This run uses the IHP SG13G2 PDK with a modified .lib file. The gates' delay, capacitance and power values were changed, so the results differ from those of the original IHP SG13G2. The other PDK files (.lef, .gds, wire RC) are unchanged.

--- config.mk ---
export PLATFORM = ihp-sg13g2
export DESIGN_NAME = t_bird_stim_gen
export DESIGN_NICKNAME = d
export VERILOG_FILES = /design/src/rtl/T_bird_tail_light_FSM_pkg.sv /design/src/rtl/t_bird_lfsr8.sv /design/src/rtl/t_bird_stim_gen.sv
export SDC_FILE = /design/constraint.sdc
export NUM_CORES = 1
export LEC_CHECK = 0
export BUFFER_PORTS_ARGS = -buffer_cell sg13g2_buf_2
export CORE_ASPECT_RATIO = 1.2
export CORE_UTILIZATION = 57
export DETAILED_ROUTE_END_ITERATION = 7
export HOLD_SLACK_MARGIN = 0.1
export LIB_FILES = /design/modified/sg13g2_stdcell_typ_1p20V_25C.lib
export MAX_ROUTING_LAYER = Metal4
export PLACE_DENSITY = 0.85
export RECOVER_POWER = 50
export SLEW_MARGIN = 20
export SYNTH_ARGS = -nofsm -noshare
export SYNTH_HDL_FRONTEND = slang
export SYNTH_SLANG_ARGS = --single-unit
--- constraint.sdc ---
create_clock -name clk -period 2.1 [get_ports clk]
set_clock_uncertainty 0.15 [all_clocks]
set_input_delay 0.105 -clock clk [delete_from_list [all_inputs] [get_ports clk]]
set_output_delay 0.105 -clock clk [all_outputs]
set_load 0.005 [all_outputs]
--- src/rtl/T_bird_tail_light_FSM_pkg.sv ---
// Shared types and helpers for the T-bird tail-light FSM and its stimulus generator.
// T_BIRD_STIM_MULTI_REQ_EN enables simultaneous request combinations for command codes 4-6.
package T_bird_tail_light_FSM_pkg;

  localparam int LFSR_W = 8;

  typedef enum logic [2:0] {
    GEN_IDLE,
    GEN_LOAD,
    GEN_HOLD,
    GEN_DRAIN,
    GEN_DONE
  } gen_state_t;

  typedef enum logic [2:0] {
    CMD_NONE       = 3'd0,
    CMD_LEFT       = 3'd1,
    CMD_RIGHT      = 3'd2,
    CMD_HAZ        = 3'd3,
    CMD_LEFT_RIGHT = 3'd4,
    CMD_LEFT_HAZ   = 3'd5,
    CMD_RIGHT_HAZ  = 3'd6,
    CMD_NONE_ALT   = 3'd7
  } cmd_t;

  typedef struct packed {
    logic left;
    logic right;
    logic haz;
  } req_t;

  function automatic logic [LFSR_W-1:0] lfsr_next(input logic [LFSR_W-1:0] v);
    return {v[6:0], v[7] ^ v[5] ^ v[4] ^ v[3]};
  endfunction

  function automatic req_t cmd_decode(input cmd_t c);
    req_t r;
    r = '0;
    case (c)
      CMD_LEFT:       r.left  = 1'b1;
      CMD_RIGHT:      r.right = 1'b1;
      CMD_HAZ:        r.haz   = 1'b1;
`ifdef T_BIRD_STIM_MULTI_REQ_EN
      CMD_LEFT_RIGHT: begin r.left  = 1'b1; r.right = 1'b1; end
      CMD_LEFT_HAZ:   begin r.left  = 1'b1; r.haz   = 1'b1; end
      CMD_RIGHT_HAZ:  begin r.right = 1'b1; r.haz   = 1'b1; end
`else
      // Single-request build folds the combination codes onto one request each.
      CMD_LEFT_RIGHT: r.left  = 1'b1;
      CMD_LEFT_HAZ:   r.right = 1'b1;
      CMD_RIGHT_HAZ:  r.haz   = 1'b1;
`endif
      default:        r = '0;
    endcase
    return r;
  endfunction

endpackage

--- src/rtl/t_bird_lfsr8.sv ---
// 8-bit Fibonacci LFSR, reset to SEED, advancing one step per enabled cycle.
module t_bird_lfsr8
  import T_bird_tail_light_FSM_pkg::*;
#(
  parameter logic [LFSR_W-1:0] SEED = 8'hA5
) (
  input  logic              clk,
  input  logic              rst,
  input  logic              en_i,
  output logic [LFSR_W-1:0] value_o
);

  logic [LFSR_W-1:0] lfsr_q;

  always_ff @(posedge clk or posedge rst) begin
    if (rst) begin
      lfsr_q <= SEED;
    end else if (en_i) begin
      lfsr_q <= lfsr_next(lfsr_q);
    end
  end

  assign value_o = lfsr_q;

endmodule

--- src/rtl/t_bird_stim_gen.sv ---
// Closed-loop stimulus generator driving left/right/haz into the T-bird tail-light FSM.
// T_BIRD_STIM_MULTI_REQ_EN (package) selects multi-request command decoding.
module t_bird_stim_gen
  import T_bird_tail_light_FSM_pkg::*;
#(
  parameter int                NUM_CMDS      = 64,
  parameter int                HOLD_W        = 4,
  parameter logic [LFSR_W-1:0] SEED          = 8'hA5,
  parameter int                DRAIN_TIMEOUT = 16,
  localparam int               CNT_W         = $clog2(NUM_CMDS + 1)
) (
  input  logic             clk,
  input  logic             rst,
  input  logic             start,
  input  logic             fsm_idle,
  output logic             left,
  output logic             right,
  output logic             haz,
  output logic             busy,
  output logic             done,
  output logic             timeout_err,
  output logic [CNT_W-1:0] cmd_count
);

  localparam int               DRN_W      = $clog2(DRAIN_TIMEOUT + 1);
  localparam logic [CNT_W-1:0] NUM_CMDS_C = CNT_W'(NUM_CMDS);
  localparam logic [DRN_W-1:0] DRAIN_LAST = DRN_W'(DRAIN_TIMEOUT - 1);

  gen_state_t        state_q, state_d;
  req_t              req_q, req_d;
  logic [HOLD_W-1:0] hold_q, hold_d;
  logic [DRN_W-1:0]  drain_q, drain_d;
  logic [CNT_W-1:0]  cnt_q, cnt_d;
  logic              busy_q, busy_d;
  logic              done_q, done_d;
  logic              terr_q, terr_d;
  logic              lfsr_en;
  logic [LFSR_W-1:0] lfsr_val;
  logic [LFSR_W-1:0] lfsr_adv;
  logic              unused_lfsr;

  t_bird_lfsr8 #(.SEED(SEED)) u_lfsr (
    .clk     (clk),
    .rst     (rst),
    .en_i    (lfsr_en),
    .value_o (lfsr_val)
  );

  // Command is decoded from the value the LFSR steps to at the end of GEN_LOAD.
  assign lfsr_adv    = lfsr_next(lfsr_val);
  assign unused_lfsr = ^lfsr_adv;

  always_comb begin
    state_d = state_q;
    req_d   = req_q;
    hold_d  = hold_q;
    drain_d = drain_q;
    cnt_d   = cnt_q;
    busy_d  = busy_q;
    done_d  = done_q;
    terr_d  = terr_q;
    lfsr_en = 1'b0;
    case (state_q)
      GEN_IDLE, GEN_DONE: begin
        if (start) begin
          state_d = GEN_LOAD;
          busy_d  = 1'b1;
          done_d  = 1'b0;
          terr_d  = 1'b0;
          cnt_d   = '0;
        end
      end
      GEN_LOAD: begin
        lfsr_en = 1'b1;
        req_d   = cmd_decode(cmd_t'(lfsr_adv[2:0]));
        hold_d  = lfsr_adv[HOLD_W+3:4];
        if (cnt_q != NUM_CMDS_C) cnt_d = cnt_q + 1'b1;
        state_d = GEN_HOLD;
      end
      GEN_HOLD: begin
        if (hold_q == '0) begin
          req_d   = '0;
          drain_d = '0;
          state_d = GEN_DRAIN;
        end else begin
          hold_d = hold_q - 1'b1;
        end
      end
      GEN_DRAIN: begin
        // Idle takes precedence over a timeout landing in the same cycle.
        if (fsm_idle || (drain_q == DRAIN_LAST)) begin
          if (!fsm_idle) terr_d = 1'b1;
          if (cnt_q == NUM_CMDS_C) begin
            state_d = GEN_DONE;
            busy_d  = 1'b0;
            done_d  = 1'b1;
          end else begin
            state_d = GEN_LOAD;
          end
        end else begin
          drain_d = drain_q + 1'b1;
        end
      end
      default: state_d = GEN_IDLE;
    endcase
  end

  always_ff @(posedge clk or posedge rst) begin
    if (rst) begin
      state_q <= GEN_IDLE;
      req_q   <= '0;
      hold_q  <= '0;
      drain_q <= '0;
      cnt_q   <= '0;
      busy_q  <= 1'b0;
      done_q  <= 1'b0;
      terr_q  <= 1'b0;
    end else begin
      state_q <= state_d;
      req_q   <= req_d;
      hold_q  <= hold_d;
      drain_q <= drain_d;
      cnt_q   <= cnt_d;
      busy_q  <= busy_d;
      done_q  <= done_d;
      terr_q  <= terr_d;
    end
  end

  assign left        = req_q.left;
  assign right       = req_q.right;
  assign haz         = req_q.haz;
  assign busy        = busy_q;
  assign done        = done_q;
  assign timeout_err = terr_q;
  assign cmd_count   = cnt_q;

endmodule

--- ihp-sg13g2_excerpts/config.mk ---
# From ihp-sg13g2/config.mk (excerpt)
# A value set with ?= is a default, which the design's own settings replace.
export DONT_USE_CELLS += \
sg13g2_lgcp_1 \
sg13g2_sighold \
sg13g2_slgcp_1 \
sg13g2_dfrbp_2
export CORE_MARGIN ?= 17.5
export PLACE_DENSITY ?= 0.65
export MIN_ROUTING_LAYER    ?= Metal2
export MAX_ROUTING_LAYER    ?= Metal5
--- ihp-sg13g2_excerpts/tech.lef ---
# From ihp-sg13g2/lef/sg13g2_tech.lef (excerpt)
LAYER Metal2
  TYPE ROUTING ;
  DIRECTION VERTICAL ;
  PITCH 0.48 ;
  WIDTH 0.20 ;
END Metal2
LAYER Metal3
  TYPE ROUTING ;
  DIRECTION HORIZONTAL ;
  PITCH 0.42 ;
  WIDTH 0.20 ;
END Metal3
LAYER Metal4
  TYPE ROUTING ;
  DIRECTION VERTICAL ;
  PITCH 0.48 ;
  WIDTH 0.20 ;
END Metal4
LAYER Metal5
  TYPE ROUTING ;
  DIRECTION HORIZONTAL ;
  PITCH 0.42 ;
  WIDTH 0.20 ;
END Metal5
# From ihp-sg13g2/lef/sg13g2_stdcell.lef (excerpt)
SITE CoreSite
  CLASS CORE ;
  SIZE 0.48 BY 3.78 ;
END CoreSite
--- ihp-sg13g2_excerpts/setRC.tcl ---
# From ihp-sg13g2/setRC.tcl (excerpt)
# kohm/um and pF/um, for estimates until the routed wires are extracted.
set_layer_rc -layer Metal2 -resistance 2.53519E-03 -capacitance 1.69121E-04
set_layer_rc -layer Metal3 -resistance 1.54329E-03 -capacitance 1.82832E-04
set_layer_rc -layer Metal4 -resistance 6.31424E-04 -capacitance 1.66454E-04
set_layer_rc -layer Metal5 -resistance 6.84051E-04 -capacitance 8.57431E-05
set_wire_rc -signal -resistance 2.07259E-03 -capacitance 1.73072E-04
set_wire_rc -clock -resistance 2.48603E-03 -capacitance 1.44812E-04
--- ihp-sg13g2_excerpts/modified/cells.lib ---
/* modified .lib (not the original values) */
/* Excerpt of the modified library that the flow read. It holds, for a selection of cell families,
   the type with the most total area after synthesis. Some cells of the worst setup path after
   synthesis are included. Some of that path's arcs have their delay table, with only the index
   points near the path's slews and loads. Where several tables fit an arc's edges, the slowest sets
   its delay; tables that set no delay on this path are left out. The other tables are samples, cut
   to their first index points. Other cells, attributes and tables are omitted. */
/* /design/modified/sg13g2_stdcell_typ_1p20V_25C.lib (modified) */
library (sg13g2_stdcell_typ_1p20V_25C) {
  delay_model : table_lookup;
  capacitive_load_unit (1,pf);
  leakage_power_unit : "1pW";
  time_unit : "1ns";
  voltage_unit : "1V";
  nom_voltage : 1.2;
  power_lut_template (POWER_7x7ds1) {
    variable_1 : input_transition_time;
    variable_2 : total_output_net_capacitance;
  }
  lu_table_template (TIMING_DELAY_7x7ds1) {
    variable_1 : input_net_transition;
    variable_2 : total_output_net_capacitance;
  }
  power_lut_template (passive_POWER_7x1ds1) {
    variable_1 : input_transition_time;
  }
  cell (sg13g2_a21o_1) {
    area : 12.7008;
    cell_leakage_power : 207.368;
    pin (X) {
      direction : "output";
      function : "((A1*A2)+B1)";
    }
    pin (A1) {
      direction : "input";
      capacitance : 0.00377744;
      rise_capacitance : 0.00376687;
      fall_capacitance : 0.00378801;
    }
    pin (A2) {
      direction : "input";
      capacitance : 0.0039022;
      rise_capacitance : 0.00396343;
      fall_capacitance : 0.00384096;
    }
    pin (B1) {
      direction : "input";
      capacitance : 0.00365797;
      rise_capacitance : 0.00374738;
      fall_capacitance : 0.00356856;
    }
  }
  cell (sg13g2_a22oi_1) {
    area : 10.8486;
    pin (Y) {
      direction : "output";
      function : "!((A1*A2)+(B1*B2))";
      timing () {
        related_pin : "A2";
        timing_sense : negative_unate;
        timing_type : combinational;
        when : "(A1 * B1)";
        cell_fall (TIMING_DELAY_7x7ds1) {
          index_1 ("0.0966, 0.174, 0.3294");
          index_2 ("0.001, 0.0234");
          values ( \
            "0.131214, 0.301742", \
            "0.165512, 0.356284", \
            "0.214523, 0.446481" \
          );
        }
      }
    }
    pin (A1) {
      direction : "input";
      capacitance : 0.00431402;
      rise_capacitance : 0.00428199;
      fall_capacitance : 0.00434604;
    }
    pin (A2) {
      direction : "input";
      capacitance : 0.00430301;
      rise_capacitance : 0.00437441;
      fall_capacitance : 0.00423162;
    }
    pin (B1) {
      direction : "input";
      capacitance : 0.00422264;
      rise_capacitance : 0.00441332;
      fall_capacitance : 0.00403197;
    }
    pin (B2) {
      direction : "input";
      capacitance : 0.00419139;
      rise_capacitance : 0.00427952;
      fall_capacitance : 0.00410328;
    }
  }
  cell (sg13g2_and2_1) {
    area : 9.072;
    cell_leakage_power : 218.8;
    pin (X) {
      direction : "output";
      function : "(A*B)";
      timing () {
        related_pin : "A";
        timing_sense : positive_unate;
        timing_type : combinational;
        cell_rise (TIMING_DELAY_7x7ds1) {
          index_1 ("0.0186, 0.0966, 0.174");
          index_2 ("0.001, 0.0234, 0.039");
          values ( \
            "0.114032, 0.232341, 0.30751", \
            "0.169398, 0.289381, 0.36442", \
            "0.205731, 0.327135, 0.402563" \
          );
        }
      }
    }
    pin (A) {
      direction : "input";
      capacitance : 0.00320363;
      rise_capacitance : 0.00320591;
      fall_capacitance : 0.00320133;
    }
    pin (B) {
      direction : "input";
      capacitance : 0.00319551;
      rise_capacitance : 0.00326277;
      fall_capacitance : 0.00312825;
    }
  }
  cell (sg13g2_buf_1) {
    area : 7.2576;
    cell_leakage_power : 155.547;
    pin (X) {
      direction : "output";
      function : "A";
    }
    pin (A) {
      direction : "input";
      capacitance : 0.00287451;
      rise_capacitance : 0.00291177;
      fall_capacitance : 0.00283724;
    }
  }
  cell (sg13g2_buf_4) {
    area : 14.5152;
    pin (X) {
      direction : "output";
      function : "A";
      timing () {
        related_pin : "A";
        timing_sense : positive_unate;
        timing_type : combinational;
        cell_fall (TIMING_DELAY_7x7ds1) {
          index_1 ("0.0186, 0.0966, 0.174, 0.3294");
          index_2 ("0.001, 0.0936");
          values ( \
            "0.0805535, 0.163373", \
            "0.1288, 0.212921", \
            "0.160637, 0.247449", \
            "0.205941, 0.299001" \
          );
        }
      }
    }
    pin (A) {
      direction : "input";
      capacitance : 0.00470173;
      rise_capacitance : 0.00490118;
      fall_capacitance : 0.00450229;
    }
  }
  cell (sg13g2_dfrbpq_1) {
    area : 48.9888;
    cell_leakage_power : 1245.66;
    pin (Q) {
      direction : "output";
      function : "IQ";
      timing () {
        related_pin : "CLK";
        timing_sense : non_unate;
        timing_type : rising_edge;
        cell_rise (TIMING_DELAY_7x7ds1) {
          index_1 ("0.0186, 0.0966");
          index_2 ("0.0234, 0.039, 0.0648");
          values ( \
            "0.241496, 0.28871, 0.367049", \
            "0.283075, 0.330416, 0.408364" \
          );
        }
      }
    }
    pin (CLK) {
      direction : "input";
      capacitance : 0.00293586;
      rise_capacitance : 0.00314751;
      fall_capacitance : 0.00268893;
      internal_power () {
        rise_power (passive_POWER_7x1ds1) {
          index_1 ("0.0186, 0.0966, 0.174");
          values ( \
            "0.0178958, 0.01727, 0.0173128" \
          );
        }
      }
    }
    pin (D) {
      direction : "input";
      capacitance : 0.0015048;
      rise_capacitance : 0.0014941;
      fall_capacitance : 0.0015155;
    }
    pin (RESET_B) {
      direction : "input";
      capacitance : 0.00539186;
      rise_capacitance : 0.00540239;
      fall_capacitance : 0.00538308;
    }
    ff (IQ,IQN) {
      clear : "RESET_B'";
      clocked_on : "CLK";
      next_state : "D";
    }
  }
  cell (sg13g2_inv_1) {
    area : 5.4432;
    cell_leakage_power : 110.886;
    pin (Y) {
      direction : "output";
      function : "!(A)";
      timing () {
        related_pin : "A";
        timing_sense : negative_unate;
        timing_type : combinational;
        cell_rise (TIMING_DELAY_7x7ds1) {
          index_1 ("0.0186, 0.0966");
          index_2 ("0.001, 0.0234");
          values ( \
            "0.0261172, 0.107819", \
            "0.0505884, 0.161771" \
          );
        }
      }
    }
    pin (A) {
      direction : "input";
      capacitance : 0.00349829;
      rise_capacitance : 0.00356142;
      fall_capacitance : 0.00343517;
    }
  }
  cell (sg13g2_nand2_1) {
    area : 7.2576;
    cell_leakage_power : 116.181;
    pin (Y) {
      direction : "output";
      function : "!(A*B)";
      internal_power () {
        related_pin : "B";
        rise_power (POWER_7x7ds1) {
          index_1 ("0.0186, 0.0966, 0.174");
          index_2 ("0.001, 0.0234, 0.039");
          values ( \
            "0.00205242, 0.00220766, 0.00218169", \
            "0.00189191, 0.00206443, 0.00206989", \
            "0.00201432, 0.00199954, 0.00203859" \
          );
        }
      }
    }
    pin (A) {
      direction : "input";
      capacitance : 0.00285707;
      rise_capacitance : 0.00289836;
      fall_capacitance : 0.00281578;
    }
    pin (B) {
      direction : "input";
      capacitance : 0.00294834;
      rise_capacitance : 0.00306507;
      fall_capacitance : 0.0028316;
    }
  }
  cell (sg13g2_nand3b_1) {
    area : 12.7008;
    pin (Y) {
      direction : "output";
      function : "!(!A_N*B*C)";
      timing () {
        related_pin : "C";
        timing_sense : negative_unate;
        timing_type : combinational;
        cell_fall (TIMING_DELAY_7x7ds1) {
          index_1 ("0.0186, 0.0966, 0.174");
          index_2 ("0.001, 0.0234");
          values ( \
            "0.0927614, 0.302319", \
            "0.131241, 0.349505", \
            "0.156972, 0.389663" \
          );
        }
      }
    }
    pin (A_N) {
      direction : "input";
      capacitance : 0.00220033;
      rise_capacitance : 0.00222999;
      fall_capacitance : 0.00217066;
    }
    pin (B) {
      direction : "input";
      capacitance : 0.00294336;
      rise_capacitance : 0.003048;
      fall_capacitance : 0.00283871;
    }
    pin (C) {
      direction : "input";
      capacitance : 0.00295994;
      rise_capacitance : 0.00308004;
      fall_capacitance : 0.00283984;
    }
  }
  cell (sg13g2_nor2_1) {
    area : 7.2576;
    cell_leakage_power : 127.702;
    pin (Y) {
      direction : "output";
      function : "!(A+B)";
    }
    pin (A) {
      direction : "input";
      capacitance : 0.00279743;
      rise_capacitance : 0.00277121;
      fall_capacitance : 0.00282365;
    }
    pin (B) {
      direction : "input";
      capacitance : 0.00268554;
      rise_capacitance : 0.00275335;
      fall_capacitance : 0.00261771;
    }
  }
  cell (sg13g2_nor2_2) {
    area : 10.8864;
    pin (Y) {
      direction : "output";
      function : "!(A+B)";
      timing () {
        related_pin : "B";
        timing_sense : negative_unate;
        timing_type : combinational;
        cell_rise (TIMING_DELAY_7x7ds1) {
          index_1 ("0.0186, 0.0966");
          index_2 ("0.001, 0.0234");
          values ( \
            "0.0403792, 0.129112", \
            "0.0670604, 0.173215" \
          );
        }
      }
    }
    pin (A) {
      direction : "input";
      capacitance : 0.00533905;
      rise_capacitance : 0.00529699;
      fall_capacitance : 0.00538112;
    }
    pin (B) {
      direction : "input";
      capacitance : 0.00515597;
      rise_capacitance : 0.00529103;
      fall_capacitance : 0.00502091;
    }
  }
  cell (sg13g2_o21ai_1) {
    area : 9.072;
    cell_leakage_power : 239.35;
    pin (Y) {
      direction : "output";
      function : "!((A1+A2)*B1)";
      timing () {
        related_pin : "A1";
        timing_sense : negative_unate;
        timing_type : combinational;
        cell_rise (TIMING_DELAY_7x7ds1) {
          index_1 ("0.174, 0.3294");
          index_2 ("0.001, 0.0234, 0.039");
          values ( \
            "0.238018, 0.593069, 0.81886", \
            "0.292976, 0.699149, 0.93442" \
          );
        }
      }
      internal_power () {
        related_pin : "B1";
        rise_power (POWER_7x7ds1) {
          index_1 ("0.0186, 0.0966, 0.174");
          index_2 ("0.001, 0.0234, 0.039");
          values ( \
            "0.00267552, 0.00348686, 0.00347482", \
            "0.00243322, 0.00311398, 0.00317555", \
            "0.00266747, 0.00288545, 0.00310087" \
          );
        }
      }
    }
    pin (A1) {
      direction : "input";
      capacitance : 0.00357384;
      rise_capacitance : 0.00367203;
      fall_capacitance : 0.00347566;
    }
    pin (A2) {
      direction : "input";
      capacitance : 0.00354104;
      rise_capacitance : 0.00373919;
      fall_capacitance : 0.00334288;
    }
    pin (B1) {
      direction : "input";
      capacitance : 0.00340221;
      rise_capacitance : 0.0034976;
      fall_capacitance : 0.00330682;
    }
  }
  cell (sg13g2_or4_1) {
    area : 14.5152;
    cell_leakage_power : 219.673;
    pin (X) {
      direction : "output";
      function : "(A+B+C+D)";
      timing () {
        related_pin : "A";
        timing_sense : positive_unate;
        timing_type : combinational;
        cell_rise (TIMING_DELAY_7x7ds1) {
          index_1 ("0.0186, 0.0966, 0.174");
          index_2 ("0.001, 0.0234, 0.039");
          values ( \
            "0.0763315, 0.155026, 0.204955", \
            "0.125012, 0.203533, 0.253479", \
            "0.158651, 0.238568, 0.288332" \
          );
        }
      }
    }
    pin (A) {
      direction : "input";
      capacitance : 0.00263961;
      rise_capacitance : 0.00265304;
      fall_capacitance : 0.00262617;
    }
    pin (B) {
      direction : "input";
      capacitance : 0.00254709;
      rise_capacitance : 0.0025829;
      fall_capacitance : 0.0025113;
    }
    pin (C) {
      direction : "input";
      capacitance : 0.00251368;
      rise_capacitance : 0.00256568;
      fall_capacitance : 0.00246169;
    }
    pin (D) {
      direction : "input";
      capacitance : 0.00242994;
      rise_capacitance : 0.0025363;
      fall_capacitance : 0.00232357;
    }
  }
  cell (sg13g2_xnor2_1) {
    area : 14.5152;
    cell_leakage_power : 379.796;
    pin (Y) {
      direction : "output";
      function : "!(A^B)";
      timing () {
        related_pin : "A";
        timing_sense : non_unate;
        timing_type : combinational;
        cell_rise (TIMING_DELAY_7x7ds1) {
          index_1 ("0.0186, 0.0966, 0.174");
          index_2 ("0.001, 0.0234");
          values ( \
            "0.084314, 0.288943", \
            "0.127004, 0.338804", \
            "0.153523, 0.381869" \
          );
        }
      }
    }
    pin (A) {
      direction : "input";
      capacitance : 0.00646506;
      rise_capacitance : 0.00650323;
      fall_capacitance : 0.00642689;
    }
    pin (B) {
      direction : "input";
      capacitance : 0.00585156;
      rise_capacitance : 0.00587605;
      fall_capacitance : 0.00582706;
    }
  }
}
The following results are with the modified .lib, not the original.
# Use of the excerpt's cells after synthesis
# cell_type count total_area_um2
set synth_cells_by_type {}
lappend synth_cells_by_type {dfrbpq_1 33 1616.6}
lappend synth_cells_by_type {o21ai_1 21 190.5}
lappend synth_cells_by_type {nand2_1 19 137.9}
lappend synth_cells_by_type {nor2_1 18 130.6}
lappend synth_cells_by_type {a21o_1 8 101.6}
lappend synth_cells_by_type {xnor2_1 6 87.1}
lappend synth_cells_by_type {inv_1 10 54.4}
lappend synth_cells_by_type {nand3b_1 3 38.1}
lappend synth_cells_by_type {nor2_2 3 32.7}
lappend synth_cells_by_type {buf_1 4 29.0}
lappend synth_cells_by_type {a22oi_1 2 21.7}
lappend synth_cells_by_type {and2_1 2 18.1}
lappend synth_cells_by_type {buf_4 1 14.5}
lappend synth_cells_by_type {or4_1 1 14.5}
lappend synth_cells_by_type {{other types (14)} 40 422.8}
lappend synth_cells_by_type {total 171 2910.2}

# Cell delays on the worst setup path before layout
# Ideal clock, no wire load.
dict set report synth_path_start {
  kind {register to register}
  launch_clock_arrival_ns 0.0000
}
# cell_type arc edges input_slew_ns fanout load_pF cell_delay_ns
set synth_arcs {}
lappend synth_arcs {dfrbpq_1 CLK->Q rise->rise 0.0000 9 0.0320 0.2576}
lappend synth_arcs {nand3b_1 C->Y rise->fall 0.1500 1 0.0045 0.1847}
lappend synth_arcs {buf_4 A->X fall->fall 0.1133 7 0.0236 0.1564}
lappend synth_arcs {nor2_2 B->Y fall->rise 0.0463 4 0.0148 0.1084}
lappend synth_arcs {a22oi_1 A2->Y rise->fall 0.1066 5 0.0167 0.2572}
lappend synth_arcs {o21ai_1 A1->Y fall->rise 0.2421 1 0.0035 0.3042}
lappend synth_arcs {o21ai_1 B1->Y rise->fall 0.1981 1 0.0015 0.1417}
dict set report synth_path_end {
  arrival_ns 1.4102
  required_time_ns 1.7868
  slack_ns 0.3766
}

The following results are with the modified .lib, not the original.
==> insert_results.sql <==
INSERT INTO impl_metrics (metric_group, metric, value, unit) VALUES
('outcome', 'run_status', 'finished, final reports clean', ''),
('timing', 'report.final.setup_viol', '0', ''),
('placed_design', 'post-dp-hpwl', '3537', 'µm'),
('cells_and_area', 'area_delta_synth_final', '15.09', '%'),
('setup_path', 'delay_heaviest_family_cp', 'simple AND/OR/NAND/NOR gates', ''),
('logic_synthesis', 'ys_top_cells_by_count', '33 x sg13g2_dfrbpq_1, 21 x sg13g2_o21ai_1, 19 x sg13g2_nand2_1', ''),
('cells_and_area', 'n_antenna_cell', '0', ''),
('floorplan', 'floorplan.initialDensity', '59.41', '%'),
('timing', 'fmax', '549.6', 'MHz'),
('logic_synthesis', 'post_synth_and_or_nand_nor_area_fraction', '21.38', '%'),
('global_routing', 'grtUsageTotal', '8.639', '%'),
('setup_path', 'rr_worst_depth', '6', ''),
('setup_path', 'worstReg2RegStart', 'drain_q[0]$_DFFE_PP0P_', ''),
('floorplan', 'floorplan_row_count', '20', ''),
('setup_path', 'timing.critical_path.cells', 'and3_1, nand2_2, a22oi_1, buf_2, nand2_1, o21ai_1', ''),
('floorplan', 'floorplan.die_area', '11350', 'µm²'),
('logic_synthesis', 'yosys.cell_types.count', '28', ''),
('global_routing', 'grt_util_metal4', '0', '%'),
('timing', 'final_min_period_over_clock_period', '86.65', '%'),
('setup_path', 'worst-path-stages', '6', ''),
('logic_synthesis', 'summed_instance_area_of_the_synthesized_netlist', '2910', 'µm²'),
('detailed_routing', 'vias_per_cell', '6.265', ''),
('timing', 'timing.final.max_slew_violations', '0', ''),
('setup_path', 'worst_r2r_endpoint', 'drain_q[0]$_DFFE_PP0P_', ''),
('logic_synthesis', 'syn_nets', '175', ''),
('clock_tree', 'ctsRootBufferMaster', 'sg13g2_buf_4', ''),
('logic_synthesis', 'synth_comb_area_leader', 'simple AND/OR/NAND/NOR gates', ''),
('power', 'power.leakage', '180.7', 'nW'),
('timing', 'grt_setup_unrepaired', 'false', ''),
('setup_path', 'crit_path_end_kind', 'flop', ''),
('timing', 'worstMarginPinSlew', '0.4123', 'ns'),
('timing', 'slew_headroom', '83.56', '%'),
('global_routing', 'vias_in_the_first_global_route', '1272', ''),
('detailed_routing', 'drt_wirelength', '4547', 'µm'),
('worst_hold_path', 'holdCritStartpoint', 'timeout_err$_DFFE_PP0P_', ''),
('clock_tree', 'numClockSinks', '33', ''),
('floorplan', 'fp.coreArea', '4899', 'µm²'),
('clock_tree', 'clkSlewWorstSetupHoldPaths', '0.05', 'ns'),
('detailed_routing', 'post_detailed_route_drc_marker_count', '0', ''),
('cells_and_area', 'final_layout_size_suffix_gt1_share', '15.81', '%'),
('setup_path', 'worst_ep_arrival_time', '1.78', 'ns'),
('cells_and_area', 'layoutNonFillerInstCount', '215', ''),
('logic_synthesis', 'yosys_most_used_dff', 'sg13g2_dfrbpq_1', ''),
('setup_path', 'critical_path_launch_point', 'drain_q[0]$_DFFE_PP0P_', ''),
('logic_synthesis', 'synth_cells', '171', ''),
('floorplan', 'die_h', '113.3', 'µm'),
('worst_hold_path', 'hold_path_depth', '2', ''),
('power', 'pwr_density_cell', '951.8', 'nW/µm²'),
('job', 'drv.max_cap_violation_count', '0', ''),
('setup_path', 'crit_path_max_incr_delay', '0.37', 'ns'),
('cells_and_area', 'layout.nets', '214', ''),
('detailed_routing', 'drt-pass1-iter-count', '4', ''),
('global_routing', 'grt.metal2_usage', '17.26', '%'),
('clock_tree', 'count_of_h_tree_levels_built_during_cts', '3', ''),
('detailed_routing', 'detail-route-antenna-nets', '0', ''),
('logic_synthesis', 'synth-seq-cells', '33', ''),
('detailed_routing', 'num_vias', '1347', ''),
('power', 'ir_worst_vdd', '0.004786', 'V'),
('logic_synthesis', 'yosys.area_share.xor_xnor', '4.489', '%'),
('cells_and_area', 'final_area', '3349', 'µm²'),
('placed_design', 'dp_cells', '195', ''),
('global_routing', 'grt_busiest_layer', 'Metal2', ''),
('timing', 'final_period_minus_worst_setup_slack', '1.820', 'ns'),
('global_routing', 'grt_overflow_total', '0', ''),
('setup_path', 'wp_data_required', '2.06', 'ns'),
('floorplan', 'nWellTaps', '0', ''),
('placed_design', 'dpl_cell_area', '3110', 'µm²'),
('setup_path', 'worst-setup-path-type', 'reg -> reg', ''),
('worst_hold_path', 'min_to', 'timeout_err$_DFFE_PP0P_', ''),
('logic_synthesis', 'synth_largest_type_area_fraction', '55.55', '%'),
('global_routing', 'initial_antenna_violation_count', '0', '');
==> layout make-up <==
type                       instances  area (µm²)
inverter                          10       54.43
timing repair buffer              33       288.5
sequential                        33        1617
multi-input combinational        123        1196
fill                             228        1550
clock buffer                      16       194.1
==> per-layer routing <==
| metal | wire length, µm | vias up | part of all wire [%] |
|---|---|---|---|
| Metal1 | - | 700 | - |
| Metal2 | 2547 | 602 | 56 |
| Metal3 | 1767 | 45 | 39 |
| Metal4 | 231 | 0 | 5.1 |
| Metal5 | 0 | - | 0 |
==> worst reg2reg max path: cells and delay by family, from the launching register on <==
| kind | cells | stage delay (ns) |
|---|---|---|
| buffers and inverters | 1 | 0.20 |
| AOI/OAI and AO/OA | 2 | 0.38 |
| and+or+nand+nor | 3 | 0.62 |
| DFF | 1 | 0.28 |
==> per-stage QoR <==
| step | total power, mW | utilization [%] | setup WS [ns] |
|---|---|---|---|
| 4_1_cts | 3.197 | 68.44 | 0.1643 |
| 6_report | 3.188 | 68.37 | 0.2804 |
| 5_1_grt | 3.321 | 68.37 | 0.1281 |
| 2_1_floorplan | 2.524 | - | 0.3766 |
| 3_5_place_dp | 2.723 | 63.48 | 0.1829 |
| 3_3_place_gp | 2.676 | 63.48 | 0.3093 |
==> state kept, by name, indices dropped and copies added (netlist names) <==
name	flops
u_lfsr.value_o	8
cmd_count	7
drain_q	5
hold_q	4
state_q	3
busy	1
done	1
haz	1
left	1
right	1
timeout_err	1
==> layout by cell type, fill, tap and decap left out, types with 4 or more instances in the layout <==
cell	n
sg13g2_dfrbpq_1	33
sg13g2_o21ai_1	21
sg13g2_nand2_1	19
sg13g2_buf_2	19
sg13g2_nor2_1	18
sg13g2_buf_1	18
sg13g2_a21oi_1	11
sg13g2_inv_1	10
sg13g2_buf_4	9
sg13g2_a21o_1	8
sg13g2_xnor2_1	6
sg13g2_nand3_1	6
sg13g2_nor3_1	4
==> what timing repair did <==
item	4_1_cts	5_1_grt
setup buffers	0	1
setup endpoints to repair	0	1
endpoints found under the hold margin	6	0
hold buffers	3	0
resized for setup	0	0
==> cell families (layout without fill, tap and decap cells) <==
logic type / count (synthesis) / count (layout)
and+or+nand+nor: 70 / 70
AOI/OAI and AO/OA: 44 / 44
DFF: 33 / 33
buffers and inverters: 15 / 59
xor gates and xnor gates: 9 / 9
==> power by group <==
group	total [mW]	internal, mW	switching, mW
sequential	2.01	1.86	0.149
clock	0.479	0.316	0.163
combinational	0.701	0.335	0.365
==> how the worst max path moves through the flow <==
| stage | end |
|---|---|
| 6_report | drain_q[0]$_DFFE_PP0P_ |
| 5_1_grt | cmd_count[6]$_DFFE_PP0P_ |
| 4_1_cts | drain_q[2]$_DFFE_PP0P_ |
| 3_5_place_dp | drain_q[2]$_DFFE_PP0P_ |
| 3_3_place_gp | drain_q[2]$_DFFE_PP0P_ |
| 2_1_floorplan | drain_q[2]$_DFFE_PP0P_ |
Power figures use the tool's default switching activity.
